===== src/rtl/score_tracker_if.sv =====
// -----------------------------------------------------------------------------
// score_tracker_if
//   Bundles the game event strobes coming from the player controller and the
//   score outputs that go to the display/render, sound and speed-up stages.
//
//   Signals
//     game_tick         [1:0]         tick strobes (only bit 0 is meaningful)
//     game_start_pulse                one-cycle strobe, new run begins
//     game_over_pulse                 one-cycle strobe, run ended by crash
//     score             [4*DIGITS-1:0] current BCD score, digit 0 in [3:0]
//     high_score        [4*DIGITS-1:0] best BCD score since reset
//     new_high                        last finished run set a new high score
//     milestone_pulse                 one-cycle strobe at each nonzero x100
//     counting                        tracker is in its counting state
//
//   Modports
//     master : event producer / score consumer (controller side, testbench)
//     slave  : the score tracker itself
// -----------------------------------------------------------------------------
interface score_tracker_if #(
  parameter int DIGITS = 4
);

  logic [1:0]          game_tick;
  logic                game_start_pulse;
  logic                game_over_pulse;
  logic [4*DIGITS-1:0] score;
  logic [4*DIGITS-1:0] high_score;
  logic                new_high;
  logic                milestone_pulse;
  logic                counting;

  modport master (
    output game_tick,
    output game_start_pulse,
    output game_over_pulse,
    input  score,
    input  high_score,
    input  new_high,
    input  milestone_pulse,
    input  counting
  );

  modport slave (
    input  game_tick,
    input  game_start_pulse,
    input  game_over_pulse,
    output score,
    output high_score,
    output new_high,
    output milestone_pulse,
    output counting
  );

endinterface


===== src/rtl/score_tracker.sv =====
// -----------------------------------------------------------------------------
// score_tracker
//   Keeps a BCD running score for the current run and a session high score.
//   Every TICKS_PER_POINT pulses on game_tick[0] add one point. The score
//   saturates at all-nines. A one-cycle milestone pulse marks each nonzero
//   multiple of 100. At the end of a run the score is compared against the
//   high score, and new_high reports whether the run beat it.
//
//   Parameters
//     DIGITS          number of BCD digits in score/high_score (3..6)
//     TICKS_PER_POINT game_tick[0] pulses per point (1..255)
//
//   Ports
//     clk    system clock
//     rst_n  asynchronous active-low reset, clears everything incl. high score
//     bus    score_tracker_if.slave: event strobes in, score outputs out
//
//   All outputs come straight from flops; no input reaches an output
//   combinationally.
// -----------------------------------------------------------------------------
module score_tracker #(
  parameter int DIGITS          = 4,
  parameter int TICKS_PER_POINT = 4
) (
  input  logic           clk,
  input  logic           rst_n,
  score_tracker_if.slave bus
);

  localparam int W  = 4 * DIGITS;
  // 8 bits covers the whole legal TICKS_PER_POINT range.
  localparam int PW = 8;

  localparam logic [PW-1:0] PRESC_LAST = PW'(TICKS_PER_POINT - 1);
  localparam logic [W-1:0]  ALL_NINES  = {DIGITS{4'd9}};
  localparam logic [W-1:0]  ZERO_SCORE = {W{1'b0}};

  typedef enum logic [1:0] {
    ST_IDLE     = 2'd0,
    ST_COUNTING = 2'd1,
    ST_FROZEN   = 2'd2
  } state_t;

  // ---------------------------------------------------------------------------
  // BCD helpers
  // ---------------------------------------------------------------------------

  // Ripple increment: each digit at 9 wraps to 0 and passes the carry upward.
  function automatic logic [W-1:0] bcd_inc(input logic [W-1:0] v);
    logic [W-1:0] r;
    logic         carry;
    r     = v;
    carry = 1'b1;
    for (int d = 0; d < DIGITS; d++) begin
      if (carry) begin
        if (v[4*d +: 4] == 4'd9) begin
          r[4*d +: 4] = 4'd0;
          carry       = 1'b1;
        end else begin
          r[4*d +: 4] = v[4*d +: 4] + 4'd1;
          carry       = 1'b0;
        end
      end else begin
        r[4*d +: 4] = v[4*d +: 4];
      end
    end
    return r;
  endfunction

  // Magnitude compare scanning from the most significant digit down; the
  // first differing digit decides.
  function automatic logic bcd_gt(input logic [W-1:0] a, input logic [W-1:0] b);
    logic gt;
    logic decided;
    gt      = 1'b0;
    decided = 1'b0;
    for (int d = DIGITS - 1; d >= 0; d--) begin
      if (!decided && (a[4*d +: 4] != b[4*d +: 4])) begin
        gt      = (a[4*d +: 4] > b[4*d +: 4]);
        decided = 1'b1;
      end else begin
        gt      = gt;
        decided = decided;
      end
    end
    return gt;
  endfunction

  // ---------------------------------------------------------------------------
  // State and datapath registers
  // ---------------------------------------------------------------------------
  state_t          state_r;
  state_t          state_nxt_s;
  logic [W-1:0]    score_r;
  logic [W-1:0]    score_nxt_s;
  logic [W-1:0]    high_r;
  logic [W-1:0]    high_nxt_s;
  logic [PW-1:0]   presc_r;
  logic [PW-1:0]   presc_nxt_s;
  logic            new_high_r;
  logic            new_high_nxt_s;
  logic            milestone_r;
  logic            milestone_nxt_s;
  logic            counting_r;
  logic            counting_nxt_s;

  logic            tick_s;
  logic            start_s;
  logic            over_s;
  logic [W-1:0]    score_inc_s;
  logic            saturated_s;
  logic            score_beats_high_s;

  // game_tick[1] belongs to other consumers of the shared tick bus.
  assign tick_s             = bus.game_tick[0];
  assign start_s            = bus.game_start_pulse;
  assign over_s             = bus.game_over_pulse;
  assign score_inc_s        = bcd_inc(score_r);
  assign saturated_s        = (score_r == ALL_NINES);
  assign score_beats_high_s = bcd_gt(score_r, high_r);

  // Next-state and next-output logic for the run FSM.
  always_comb begin
    state_nxt_s     = state_r;
    score_nxt_s     = score_r;
    high_nxt_s      = high_r;
    presc_nxt_s     = presc_r;
    new_high_nxt_s  = new_high_r;
    milestone_nxt_s = 1'b0;

    case (state_r)
      ST_IDLE, ST_FROZEN: begin
        // Only a start leaves these states; game over is meaningless here.
        if (start_s) begin
          state_nxt_s    = ST_COUNTING;
          score_nxt_s    = ZERO_SCORE;
          presc_nxt_s    = {PW{1'b0}};
          new_high_nxt_s = 1'b0;
        end else begin
          state_nxt_s = state_r;
        end
      end

      ST_COUNTING: begin
        if (over_s) begin
          // The pre-increment score is final; a coincident tick is dropped.
          state_nxt_s = ST_FROZEN;
          if (score_beats_high_s) begin
            high_nxt_s     = score_r;
            new_high_nxt_s = 1'b1;
          end else begin
            new_high_nxt_s = 1'b0;
          end
        end else if (start_s) begin
          // Restart without ending the run: new_high keeps the last result.
          score_nxt_s = ZERO_SCORE;
          presc_nxt_s = {PW{1'b0}};
        end else if (tick_s) begin
          if (presc_r == PRESC_LAST) begin
            presc_nxt_s = {PW{1'b0}};
            // At all-nines the score holds but the prescaler keeps cycling.
            if (!saturated_s) begin
              score_nxt_s     = score_inc_s;
              milestone_nxt_s = (score_inc_s[7:0] == 8'h00) &&
                                (score_inc_s != ZERO_SCORE);
            end else begin
              score_nxt_s = score_r;
            end
          end else begin
            presc_nxt_s = presc_r + 8'd1;
          end
        end else begin
          state_nxt_s = ST_COUNTING;
        end
      end

      default: begin
        // Unreachable encoding: fall back to a safe idle with a cleared run.
        state_nxt_s    = ST_IDLE;
        score_nxt_s    = ZERO_SCORE;
        presc_nxt_s    = {PW{1'b0}};
        new_high_nxt_s = 1'b0;
      end
    endcase

    counting_nxt_s = (state_nxt_s == ST_COUNTING);
  end

  // State, score and output flops with asynchronous clear.
  always_ff @(posedge clk or negedge rst_n) begin
    if (!rst_n) begin
      state_r     <= ST_IDLE;
      score_r     <= ZERO_SCORE;
      high_r      <= ZERO_SCORE;
      presc_r     <= {PW{1'b0}};
      new_high_r  <= 1'b0;
      milestone_r <= 1'b0;
      counting_r  <= 1'b0;
    end else begin
      state_r     <= state_nxt_s;
      score_r     <= score_nxt_s;
      high_r      <= high_nxt_s;
      presc_r     <= presc_nxt_s;
      new_high_r  <= new_high_nxt_s;
      milestone_r <= milestone_nxt_s;
      counting_r  <= counting_nxt_s;
    end
  end

  assign bus.score           = score_r;
  assign bus.high_score      = high_r;
  assign bus.new_high        = new_high_r;
  assign bus.milestone_pulse = milestone_r;
  assign bus.counting        = counting_r;

endmodule

===== src/flat_wrapper.sv =====
// flat-port wrapper written by rule: the top's interface ports become plain ports
module score_tracker_flat 
#(
  parameter int DIGITS          = 4,
  parameter int TICKS_PER_POINT = 4
)
  (clk, rst_n, bus_game_tick, bus_game_start_pulse, bus_game_over_pulse, bus_score, bus_high_score, bus_new_high, bus_milestone_pulse, bus_counting);
  score_tracker_if #(.DIGITS(DIGITS)) bus_i ();
  input  logic clk;
  input  logic rst_n;
  input wire logic [$bits(bus_i.game_tick)-1:0] bus_game_tick;
  input wire logic [$bits(bus_i.game_start_pulse)-1:0] bus_game_start_pulse;
  input wire logic [$bits(bus_i.game_over_pulse)-1:0] bus_game_over_pulse;
  output wire logic [$bits(bus_i.score)-1:0] bus_score;
  output wire logic [$bits(bus_i.high_score)-1:0] bus_high_score;
  output wire logic [$bits(bus_i.new_high)-1:0] bus_new_high;
  output wire logic [$bits(bus_i.milestone_pulse)-1:0] bus_milestone_pulse;
  output wire logic [$bits(bus_i.counting)-1:0] bus_counting;
  assign bus_i.game_tick = bus_game_tick;
  assign bus_i.game_start_pulse = bus_game_start_pulse;
  assign bus_i.game_over_pulse = bus_game_over_pulse;
  assign bus_score = bus_i.score;
  assign bus_high_score = bus_i.high_score;
  assign bus_new_high = bus_i.new_high;
  assign bus_milestone_pulse = bus_i.milestone_pulse;
  assign bus_counting = bus_i.counting;
  score_tracker #(.DIGITS(DIGITS), .TICKS_PER_POINT(TICKS_PER_POINT)) u_core (.clk(clk), .rst_n(rst_n), .bus(bus_i));
endmodule

===== config.mk =====
export PLATFORM = ihp-sg13g2
export DESIGN_NAME = score_tracker_flat
export DESIGN_NICKNAME = d
export VERILOG_FILES = /design/src/rtl/score_tracker_if.sv /design/src/rtl/score_tracker.sv /design/src/flat_wrapper.sv
export SDC_FILE = /design/constraint.sdc
export NUM_CORES = 1
export LEC_CHECK = 0
export BUFFER_PORTS_ARGS = -buffer_cell sg13g2_buf_4
export CAP_MARGIN = 10
export CORE_ASPECT_RATIO = 0.7
export CORE_MARGIN = 17
export CORE_UTILIZATION = 62
export DETAILED_ROUTE_END_ITERATION = 7
export GPL_ROUTABILITY_DRIVEN = 0
export PLACE_DENSITY = 0.87
export SLEW_MARGIN = 5
export SYNTH_ARGS = -nofsm -noshare
export SYNTH_HDL_FRONTEND = slang
export SYNTH_SLANG_ARGS = --single-unit

===== constraint.sdc =====
create_clock -name clk -period 2.6 [get_ports clk]
set_input_delay 0 -clock clk [delete_from_list [all_inputs] [get_ports clk]]
set_output_delay 0 -clock clk [all_outputs]
set_load 0.02 [all_outputs]

# Yosys cells after proc, flatten, opt, wreduce, memory -nomap -nowiden
# Cells that the tools add are included.
# W data, S select, Z words.
[classes]
n_addsub = 5
multipliers = 0
n_div = 0
n_lt_le_gt_ge = 4
eq_ne = 19
shifts = 0
muxes = 47
bitwise = 0
n_reduce_logical = 15
[ops]
columns = ["cell", "n"]
rows = [
  ["$mux W16", 6],
  ["$mux W8", 5],
  ["$pmux W16 S2", 1],
  ["$mux W4", 7],
  ["$mux W1", 21],
  ["$add A4 B1 Y4 const B", 4],
  ["$eq A16 B16 Y1 const B", 1],
  ["$eq A4 B4 Y1 const B", 4],
  ["$gt A4 B4 Y1", 4],
  ["$ne A4 B4 Y1", 4],
  ["$pmux W8 S2", 1],
  ["$reduce_bool A16 Y1", 1],
  ["$add A8 B1 Y8 const B", 1],
  ["$eq A8 B2 Y1 const B", 1],
  ["$logic_not A8 Y1", 1],
  ["$mux W2", 4],
  ["$ne A2 B2 Y1 const B", 3],
  ["$ne A3 B3 Y1 const B", 2],
  ["$reduce_and A3 Y1", 2],
  ["$reduce_and A5 Y1", 1],
  ["$eq A2 B1 Y1 const B", 2],
  ["$logic_and A1 B1 Y1", 4],
  ["$pmux W2 S2", 1],
  ["$logic_not A1 Y1", 3],
  ["6 further kinds", 6],
]
[totals]
ff_bits = 45
latch_bits = 0
mem_bits_rw = 0
romBits = 0
in_bits = 6
word_cells = 97
n_memories = 0

# Logic depth before layout (Yosys ltp)
# Gate-level depths: netlist of the first run.
[logic_depth]
word_depth = 14
ltp_mapped = 10
ltp_nobuf = 6

# Worst setup path before layout of the first run
# Ideal clock, no wire load.
[synth_timing]
path_type = "register to register"
startpoint = "reg u_core.score_r[1] (netlist: u_core.bus.score[1])"
endpoint = "reg u_core.score_r[10] (netlist: u_core.bus.score[10])"
setup_ns = 0.119
t_arrival_ns = 1.394
path_slack_ns = 1.087
path_stages_with_launch = 11
path_buffers = 4
path_cell_list = "dfrbpq_1 buf_16 nor2_2 nand4_1 buf_4 nor4_2 a21o_1 buf_8 buf_16 o21ai_1 a21o_1"
[synth_between]
elab_chain_len = 10
elab_cells_between_ends = 13
[synth_rtl]
columns = ["element", "line", "rtl"]
rows = [
  ["start, declared", "score_tracker.sv:94", "logic [W-1:0] score_r;"],
  ["start signal, assigned", "score_tracker.sv:201", "score_r <= score_nxt_s;"],
  ["$eq A4 B4 Y1", "score_tracker.sv:56", "if (v[4*d +: 4] == 4'd9) begin"],
  ["$mux W1", "score_tracker.sv:56", ""],
  ["$mux W1", "score_tracker.sv:55", "if (carry) begin"],
  ["$mux W4", "score_tracker.sv:55", ""],
  ["$mux W16", "score_tracker.sv:162", "if (!saturated_s) begin"],
  ["$mux W16", "score_tracker.sv:159", "if (presc_r == PRESC_LAST) begin"],
  ["$mux W16", "score_tracker.sv:158", "end else if (tick_s) begin"],
  ["$mux W16", "score_tracker.sv:154", "end else if (start_s) begin"],
  ["$mux W16", "score_tracker.sv:145", "if (over_s) begin"],
  ["$pmux W16 S2", "score_tracker.sv:131", "case (state_r)"],
]
# Several ways; a longest one is shown, not always the timed one. The select of a mux whose other input is x is not followed.
# A chain may end at the register's enable or synchronous reset.

# Worst setup path after layout of the first run
# Ends and elaborated chain as after synthesis.

==> reports/metrics.csv, run 1 <==
stage;metric;value;unit
worst_hold_path;min_path_cells;4;
run;maxCapViolCount;0;
logic_synthesis;synth-xor-area-share;4.98;%
clocking;cts.sinks;44;
timing;rsz0062_at_grt;false;
logic_synthesis;synth.most_common_cell;dfrbpq_1;
clocking;clockRootBuffer;buf_4;
timing;period_share;79.7;%
critical_path;reg2regPathDepth;7;
global_route;grt_antenna_before_repair;0;
clocking;clk_pin_slew;40;ps
pwr;peakVddDrop;0.00248;V
timing;maxSlewViolCount;0;
critical_path;crit_fanout;8;
logic_synthesis;yosysSeqAreaShare;43.5;%
detailed_routing;vias_per_cell;6.43;
detailed_routing;drt_first_pass_iters;4;
floorplan;die_h;109;um
detailed_routing;drc;0;
detailed_routing;drt-initial-drc-count;125;
critical_path;cp.required;2720;ps
critical_path;worstSetupStartpointType;flip-flop;
layout;multiInputGateArea;2340;um^2
global_route;grt_use_total;8.16;%
pwr;power_density;236;nW/um^2
floorplan;core_area;7620;um^2
critical_path;path_cells;nor2_2 > nand4_1 > nor4_2 > a21o_1 > buf_1 > o21ai_1 > a21o_1;
logic_synthesis;syn_area;4950;um^2
logic_synthesis;yosysUniqueCellTypes;31;
detailed_routing;drt-total-wl;8.90;mm
pwr;total_power;1.30;mW
placement;portBuffers;39;
critical_path;cpPeakStageDelay;430;ps
logic_synthesis;muxShareOfSynthArea;5.90;%
critical_path;endpoint_kind;flip-flop;
global_route;grt_pass1_vias;2298;
logic_synthesis;synthSimpleGateAreaFrac;21.9;%
clocking;clkLatencyLatePin;230;ps
logic_synthesis;synth_compound_area_share;14.4;%
pwr;power_leakage;163;nW
floorplan;nWellTaps;0;
layout;layoutNonFillerInstCount;359;
logic_synthesis;synth_comb_area_leader;simple AND/OR/NAND/NOR gates;
logic_synthesis;synth_area_leaders;dfrbpq_1, o21ai_1, mux2_1;
floorplan;std_cell_rows;19;
critical_path;cp_data_arrival_time;2190;ps
timing;tightest_slew;478;ps
timing;fmax;483;MHz
layout;fin_nets;363;
placement;dp_hpwl;6.84;mm
timing;setup_viol;0;
global_route;overflow;0;
floorplan;start_util;65.0;%
layout;synthToLayoutAreaGrowth;11.3;%
logic_synthesis;synthCells;301;
worst_hold_path;hold_class;in2reg;
layout;diodes;0;
logic_synthesis;synth_top_area_cell;dfrbpq_1;
timing;hold_viol_final;0;
critical_path;cp_slowest_cell;nand4_1;
clocking;cts_max_level;3;
detailed_routing;wl_per_cell;24.8;um
layout;ff_latch_area;2160;um^2
floorplan;die_w;141;um
placement;place_inst;345;
layout;fillCellCount;364;
timing;maxSlewHeadroom;80.9;%
critical_path;crit_type;reg2reg;
clocking;cts_hold_buf;1;
timing;skew;5.07;ps
clocking;cts_tree;done;
floorplan;die_area;15300;um^2
timing;fin_crit;2070;ps
clocking;cts_resized;0;
logic_synthesis;ys_ff_latch;44;
floorplan;io_pins;41;
logic_synthesis;yosys_warnings;1;
global_route;grt_pass1_wl;14.4;mm
critical_path;crit_top_cell;a21o_1;
layout;layout-drive-gt1-share;14.5;%
logic_synthesis;avgSynthCellArea;16.5;um^2
logic_synthesis;synthDominantCellAreaShare;43.5;%
detailed_routing;num_vias;2307;
logic_synthesis;yosys_most_used_dff;dfrbpq_1;
logic_synthesis;synth_common_cells;dfrbpq_1, o21ai_1, nand2_1;
clocking;cts_setup_buffers;0;
timing;setup_tns;0;ps
status;status;completed;
global_route;grt_start_max_net_pins;9;
detailed_routing;drtAntennaViolNets;0;
clocking;cts-buffers-inserted;9;
timing;drv_fanout;0;
logic_synthesis;synth_nets;307;
clocking;max-clock-path-buffers;2;
## layer usage
metal   vias up  track usage (%)  wire [um]
Metal5        -                0          0
Metal4        0            0.178        432
Metal3       76             13.4       4110
Metal2     1035             19.8       4360
Metal1     1196                -          -
## worst max-delay path, delay by kind of cell (launching register included)
family | cells | cell delay [ps]
AO/OA/AOI/OAI | 3 | 560
buffers and inverters | 1 | 220
flip-flops | 1 | 240
AND/OR/NAND/NOR | 3 | 950
## cell usage in the layout (no fill, tap or decap), drive strengths merged, types with 4 or more instances in the layout
| cell | count |
|---|---|
| xnor2 | 8 |
| dfrbpq | 44 |
| nand3 | 7 |
| o21ai | 35 |
| nand4 | 5 |
| a221oi | 6 |
| nor2b | 16 |
| a22oi | 4 |
| nor2 | 16 |
| a21oi | 11 |
| nor3 | 11 |
| nand2b | 17 |
| buf | 73 |
| inv | 23 |
| nor4 | 13 |
| a21o | 13 |
| xor2 | 9 |
| nand2 | 20 |
| and3 | 5 |
| mux2 | 16 |
## area by class of cell
| cell class | instances | share of cell area, % |
|---|---|---|
| flip-flops and latches | 44 | 39.1 |
| clock buffers | 9 | 2.37 |
| multi-input cells | 218 | 42.4 |
| inverters | 19 | 1.88 |
| repair buffers | 65 | 13.9 |
| clock inverters | 4 | 0.395 |
## logic make-up after synthesis
logic type             count (synthesis)
AND/OR/NAND/NOR                      116
multiplexers                          16
AO/OA/AOI/OAI                         69
buffers and inverters                 39
XOR/XNOR                              17
flip-flops                            44
## power breakdown
| group | switching (mW) | internal (mW) | total [mW] |
|---|---|---|---|
| Sequential | 0.00879 | 0.926 | 0.934 |
| Clock | 0.152 | 0.132 | 0.284 |
| Combinational | 0.0520 | 0.0306 | 0.0826 |
| Total | 0.213 | 1.09 | 1.30 |
## state kept, by name, summed over array words and instances, names as in the netlist
signal / count
u_core.presc_r: 8
u_core.state_r: 1
u_core.bus.high_score: 16
u_core.bus.counting: 1
u_core.bus.score: 16
u_core.bus.new_high: 1
u_core.bus.milestone_pulse: 1
## through the flow
stage	setup slack (ps)	hold slack, ps	instance area [um^2]	util [%]
3_3_place_gp	727	176	5340	70.1
2_1_floorplan	1090	97.0	4950	-
3_5_place_dp	628	178	5340	70.1
6_report	529	31.9	5510	72.3
4_1_cts	584	15.4	5510	72.3
5_1_grt	432	12.4	5510	72.3
## worst paths after layout
kind,from,endpoint,slack (ps)
setup / recovery,u_core.bus.score[1]$_DFFE_PN0P_,u_core.bus.score[10]$_DFFE_PN0P_,530
hold / removal,bus_game_start_pulse,u_core.presc_r[0]$_DFFE_PN0P_,30
setup reg to reg,u_core.bus.score[1]$_DFFE_PN0P_,u_core.bus.score[10]$_DFFE_PN0P_,530
hold reg to reg,u_core.bus.new_high$_DFFE_PN0P_,u_core.bus.new_high$_DFFE_PN0P_,300
max in group asynchronous,rst_n,u_core.presc_r[4]$_DFFE_PN0P_,1510
min in group asynchronous,rst_n,u_core.bus.high_score[3]$_DFFE_PN0P_,320
Power figures use the tool's default switching activity.
==> run 2: changes to the inputs <==
--- a/config.mk
+++ b/config.mk
@@ -9,10 +9,10 @@
 export CAP_MARGIN = 10
 export CORE_ASPECT_RATIO = 0.7
 export CORE_MARGIN = 17
-export CORE_UTILIZATION = 62
+export CORE_UTILIZATION = 52
 export DETAILED_ROUTE_END_ITERATION = 7
 export GPL_ROUTABILITY_DRIVEN = 0
-export PLACE_DENSITY = 0.87
+export PLACE_DENSITY = 0.77
 export SLEW_MARGIN = 5
 export SYNTH_ARGS = -nofsm -noshare
 export SYNTH_HDL_FRONTEND = slang
==> constraint.sdc (replaced) <==
create_clock -name clk -period 1.7 [get_ports clk]
set_input_delay 0 -clock clk [delete_from_list [all_inputs] [get_ports clk]]
set_output_delay 0 -clock clk [all_outputs]
set_load 0.02 [all_outputs]
==> run 2 against run 1 <==
Net effect:
- final area increased by 1.5%
- via count decreased by 2.2%
- fmax increased by 36%
- combinational power increased by 53%
- global-route usage decreased by 0.92 points
- sequential share of layout area decreased by 0.57 points
- utilization decreased by 12 points
- count of clock-buffer cells in the layout unchanged
- power increased by 53%
- first-iteration DRC count decreased by 8.8%
- routed wire length increased by 0.78%
- worst hold slack got worse by 18 ps
- critical path type unchanged
- largest cell class unchanged
- largest power group unchanged
==> reports/metrics.csv, run 2 (synthesized netlist as in run 1, its figures left out) <==
stage;metric;value;unit
status;status;completed;
timing;drv_fanout;0;
timing;rsz0062_at_grt;false;
critical_path;crit_fanout;7;
layout;fin_nets;372;
placement;dp_hpwl;6.87;mm
layout;final_cell_mix;buf_4, dfrbpq_1, o21ai_1;
critical_path;cp.required;1820;ps
timing;fin_crit;1530;ps
floorplan;std_cell_rows;21;
detailed_routing;routed.top_layer;Metal4;
detailed_routing;wl_metal2;4.55;mm
detailed_routing;dr_wl_metal3;4.28;mm
global_route;grt_pass1_vias;2390;
clocking;cts_hold_buf;1;
timing;setup_viol;0;
worst_hold_path;hold_class;in2reg;
layout;utilization;60.6;%
clocking;clk_pin_slew;50;ps
layout;synthToLayoutAreaGrowth;12.9;%
critical_path;worstSetupStartpointType;flip-flop;
placement;portBuffers;39;
floorplan;die_area;17400;um^2
timing;skew;6.86;ps
global_route;grt_start_max_net_pins;9;
global_route;grt_antenna_before_repair;0;
detailed_routing;metal4_length;136;um
floorplan;nWellTaps;0;
pwr;peakVddDrop;0.00375;V
clocking;cts_max_level;3;
placement;place_ws;196;ps
layout;layout_commonest_cell;buf_4;
detailed_routing;drt-initial-drc-count;114;
critical_path;cp_data_arrival_time;1650;ps
detailed_routing;drc;0;
timing;period_share;89.9;%
global_route;grt_use_total;7.24;%
clocking;clkLatencyLatePin;240;ps
timing;maxSlewViolCount;0;
timing;maxSlewHeadroom;88.7;%
clocking;max-clock-path-buffers;2;
floorplan;io_pins;41;
detailed_routing;drt-total-wl;8.97;mm
floorplan;die_w;151;um
floorplan;core_area;9220;um^2
run;maxCapViolCount;0;
timing;fmax;654;MHz
critical_path;crit_type;reg2reg;
critical_path;endpoint_kind;flip-flop;
clocking;cts.sinks;44;
pwr;power_leakage;259;nW
timing;setup_tns;0;ps
floorplan;start_util;53.7;%
clocking;cts-buffers-inserted;9;
detailed_routing;vias_per_cell;6.13;
global_route;grt_pass1_wl;14.6;mm
timing;fin_ws;172;ps
pwr;power_density;356;nW/um^2
layout;diodes;0;
detailed_routing;wl_per_cell;24.4;um
clocking;cts_setup_buffers;0;
detailed_routing;drt_first_pass_iters;6;
clocking;cts_tree;done;
layout;layout-drive-gt1-share;14.4;%
timing;tightest_slew;284;ps
detailed_routing;num_vias;2257;
timing;hold_viol_final;0;
pwr;total_power;1.99;mW
clocking;clockRootBuffer;buf_4;
floorplan;die_h;116;um
clocking;cts_resized;0;
global_route;overflow;0;
detailed_routing;drtAntennaViolNets;0;
==> run 2: changes by cell type in the layout (fill, tap and decap cells not counted) <==
cell   change
buf_8      +1
buf_1      +8
==> run 2: area by class of cell <==
class,instances,area (um^2)
flip-flops and latches,44,2160
repair buffers,74,846
clock buffers,9,131
inverters,19,103
clock inverters,4,21.8
multi-input cells,218,2340
fillers,479,3630
==> run 2: power by group <==
| group | switching [mW] | total, mW | internal [mW] |
|---|---|---|---|
| registers | 0.0160 | 1.43 | 1.42 |
| logic | 0.0790 | 0.126 | 0.0473 |
| clock network | 0.230 | 0.432 | 0.201 |
| total | 0.325 | 1.99 | 1.66 |
==> run 2: worst max-delay path, stage by stage (launching register included) <==
cell and delay [ps]:
dfrbpq_1 230, nor2b_1 100, or4_1 210, o21ai_1 100, a221oi_1 130, o21ai_1 190
buf_1 240, mux2_1 210
==> run 2: path summary, 6_finish.rpt <==
| path | start | end | slack (ps) | cells after the start |
|---|---|---|---|---|
| max | u_core.bus.score[4]$_DFFE_PN0P_ | u_core.bus.high_score[6]$_DFFE_PN0P_ | 170 | 7 |
| min | bus_game_tick[0] | u_core.presc_r[0]$_DFFE_PN0P_ | 10 | 4 |
| max reg2reg | u_core.bus.score[4]$_DFFE_PN0P_ | u_core.bus.high_score[6]$_DFFE_PN0P_ | 170 | 7 |
| min reg2reg | u_core.presc_r[0]$_DFFE_PN0P_ | u_core.presc_r[0]$_DFFE_PN0P_ | 330 | 2 |
| max in group asynchronous | rst_n | u_core.bus.high_score[7]$_DFFE_PN0P_ | 850 | 4 |
| min in group asynchronous | rst_n | u_core.bus.score[10]$_DFFE_PN0P_ | 340 | 2 |
==> run 2: layer usage <==
layer	up-vias	track usage [%]
Metal4	0	0
Metal1	1224	-
Metal2	1004	17.0
Metal5	-	0
Metal3	29	12.4
==> run 2: metrics by stage <==
stage          std cells  hold WS [ps]  area, um^2
4_1_cts              368         0.884        5590
2_1_floorplan        301          97.0        4950
3_3_place_gp         354           218        5420
5_1_grt              368          1.84        5590
6_report             368          14.2        5590
3_5_place_dp         354           214        5420
==> run 3: changes to the inputs <==
==> constraint.sdc (replaced) <==
create_clock -name clk -period 1.7 [get_ports clk]
set_input_delay 0.34 -clock clk [delete_from_list [all_inputs] [get_ports clk]]
set_output_delay 0.34 -clock clk [all_outputs]
set_load 0.02 [all_outputs]
==> run 3 against run 2 <==
Net effect:
- worst hold slack gained 290 ps
- sequential power is essentially flat
- routed wire length shrank 0.76%
- critical endpoint is now u_core.bus.high_score[1]$_DFFE_PN0P_
- highest routed layer unchanged
- combinational power is essentially flat
- largest cell class unchanged
==> reports/metrics.csv, run 3 (synthesized netlist as in run 1, its figures left out) <==
stage;metric;value;unit
timing;tightest_slew;244;ps
timing;maxSlewViolCount;0;
global_route;grt_pass1_vias;2342;
floorplan;die_area;17400;um^2
pwr;sw_frac_of_total;16.4;%
clocking;clk_pin_slew;40;ps
layout;diodes;0;
placement;placed_area;5420;um^2
detailed_routing;wl_per_cell;24.1;um
floorplan;die_w;151;um
detailed_routing;metal4_length;176;um
layout;layout_commonest_cell;buf_4;
clocking;cts_max_level;3;
global_route;grt.busiest_layer;Metal2;
timing;hold_viol_final;0;
timing;skew;6.97;ps
timing;fin_ws;152;ps
global_route;grt_pass1_wl;14.5;mm
pwr;p_int;1.66;mW
global_route;use_metal3;12.4;%
clocking;max-clock-path-buffers;2;
clocking;clockRootBuffer;buf_4;
worst_hold_path;min_path_cells;2;
critical_path;reg2reg_setup_slack;150;ps
clocking;clkLatencyLatePin;230;ps
layout;fin_nets;373;
detailed_routing;drc;0;
placement;portBuffers;39;
timing;drv_fanout;0;
detailed_routing;drt-total-wl;8.90;mm
critical_path;reg2regPathDepth;8;
floorplan;nWellTaps;0;
floorplan;std_cell_rows;21;
layout;synthToLayoutAreaGrowth;12.8;%
floorplan;start_util;53.7;%
critical_path;crit_top_cell;o21ai_1;
clocking;cts.sinks;44;
layout;layout-drive-gt1-share;15.2;%
critical_path;cp_data_arrival_time;1670;ps
run;maxCapViolCount;0;
critical_path;cp_slowest_cell;dfrbpq_1;
detailed_routing;dr_wl_metal3;4.24;mm
timing;setup_viol;0;
critical_path;path_cells;nor2b_1 > or4_1 > o21ai_1 > a221oi_1 > buf_2 > o21ai_1 > buf_1 > mux2_2;
clocking;cts-buffers-inserted;9;
critical_path;endpoint_kind;flip-flop;
detailed_routing;wl_metal2;4.49;mm
pwr;power_density;356;nW/um^2
detailed_routing;drt-initial-drc-count;132;
critical_path;r2r_end;u_core.bus.high_score[1]$_DFFE_PN0P_;
global_route;grt_start_max_net_pins;9;
global_route;grt_antenna_before_repair;0;
worst_hold_path;hold_class;reg2reg;
global_route;gr-usage-metal2;16.5;%
detailed_routing;drt_first_pass_iters;4;
pwr;peakVddDrop;0.00383;V
layout;ff_latch_area;2160;um^2
timing;maxSlewHeadroom;90.3;%
pwr;seq_power_share;71.9;%
floorplan;io_pins;41;
timing;fin_crit;1550;ps
worst_hold_path;holdCritStartpoint;u_core.bus.new_high$_DFFE_PN0P_;
global_route;overflow;0;
placement;dp_hpwl;6.98;mm
critical_path;worstSetupStartpointType;flip-flop;
pwr;power_leakage;258;nW
floorplan;die_h;116;um
timing;period_share;91.1;%
critical_path;crit_fanout;7;
global_route;metal4_usage;0;%
critical_path;cpPeakStageDelay;230;ps
pwr;p_clk_share;21.9;%
detailed_routing;drtAntennaViolNets;0;
floorplan;core_area;9220;um^2
critical_path;cp.required;1820;ps
worst_hold_path;holdPathEnd;u_core.bus.new_high$_DFFE_PN0P_;
layout;fillCellCount;490;
placement;place_ws;57.3;ps
layout;multiInputGateArea;2340;um^2
layout;final_cell_mix;buf_4, dfrbpq_1, o21ai_1;
clocking;cts_tree;done;
detailed_routing;vias_per_cell;6.15;
pwr;combPwrFrac;6.3;%
timing;rsz0062_at_grt;false;
detailed_routing;num_vias;2269;
global_route;grt_use_total;7.15;%
timing;fmax;646;MHz
status;status;completed;
critical_path;crit_type;reg2reg;
critical_path;r2r-start;u_core.bus.score[4]$_DFFE_PN0P_;
pwr;power.switching;0.326;mW
layout;fin_area;5590;um^2
timing;setup_tns;0;ps
==> run 3: cell types whose count changed in the layout (fill, tap and decap cells not counted), sizes merged <==
cell	before	now
dlygate4sd3	1	0
buf	82	84
==> run 3: worst max-delay path by stage <==
stage          cells past startpoint                                  start                               endpoint  slack (ps)
2_1_floorplan                     10        u_core.bus.score[1]$_DFFE_PN0P_       u_core.bus.score[10]$_DFFE_PN0P_         190
3_3_place_gp                       7        u_core.bus.score[4]$_DFFE_PN0P_   u_core.bus.high_score[3]$_DFFE_PN0P_          90
3_5_place_dp                       7  u_core.bus.high_score[11]$_DFFE_PN0P_   u_core.bus.high_score[6]$_DFFE_PN0P_          60
4_1_cts                            7  u_core.bus.high_score[11]$_DFFE_PN0P_   u_core.bus.high_score[6]$_DFFE_PN0P_          40
5_1_grt                            8        u_core.bus.score[4]$_DFFE_PN0P_  u_core.bus.high_score[10]$_DFFE_PN0P_          30
6_report                           8        u_core.bus.score[4]$_DFFE_PN0P_   u_core.bus.high_score[1]$_DFFE_PN0P_         150
==> run 3: per-stage QoR <==
step / std cells / utilization (%) / hold WS, ps / power (mW)
2_1_floorplan: 301 / - / 272 / 1.52
3_3_place_gp: 355 / 58.8 / 291 / 1.57
3_5_place_dp: 355 / 58.8 / 298 / 1.57
4_1_cts: 368 / 60.5 / 311 / 2.00
5_1_grt: 369 / 60.6 / 306 / 2.05
6_report: 369 / 60.6 / 305 / 1.99
==> run 3: what timing repair did <==
item	4_1_cts	5_1_grt
setup endpoints to repair	0	15
hold buffers	0	0
gates resized for setup	0	1
setup buffers	0	1
==> run 3: power groups by stage <==
| stage | clock network (mW) | logic, mW | registers, mW |
|---|---|---|---|
| final | 0.435 | 0.125 | 1.43 |
| after floorplan | 0 | 0.0772 | 1.45 |
| after global placement | 0 | 0.121 | 1.45 |
| after global routing | 0.483 | 0.139 | 1.43 |
| after CTS | 0.443 | 0.124 | 1.43 |
| after detailed placement | 0 | 0.123 | 1.45 |
==> run 3: layer usage <==
| layer | vias to the layer above | part of all wire [%] |
|---|---|---|
| Metal1 | 1216 | - |
| Metal2 | 1022 | 50 |
| Metal3 | 31 | 48 |
| Metal4 | 0 | 2.0 |
| Metal5 | - | 0 |
==> run 3: area by class of cell <==
cell class / instances / area share (%)
clock buffers: 9 / 2.34
repair buffers: 75 / 15.0
flip-flops and latches: 44 / 38.6
inverters: 19 / 1.85
clock inverters: 4 / 0.390
multi-input cells: 218 / 41.8
==> run 3: critical path, delay by kind of cell (launching register included) <==
| family | cells | cell delay, ps |
|---|---|---|
| DFF | 1 | 230 |
| buffers and inverters | 2 | 320 |
| muxes | 1 | 210 |
| and+or+nand+nor | 2 | 310 |
| AOI/OAI and AO/OA | 3 | 370 |
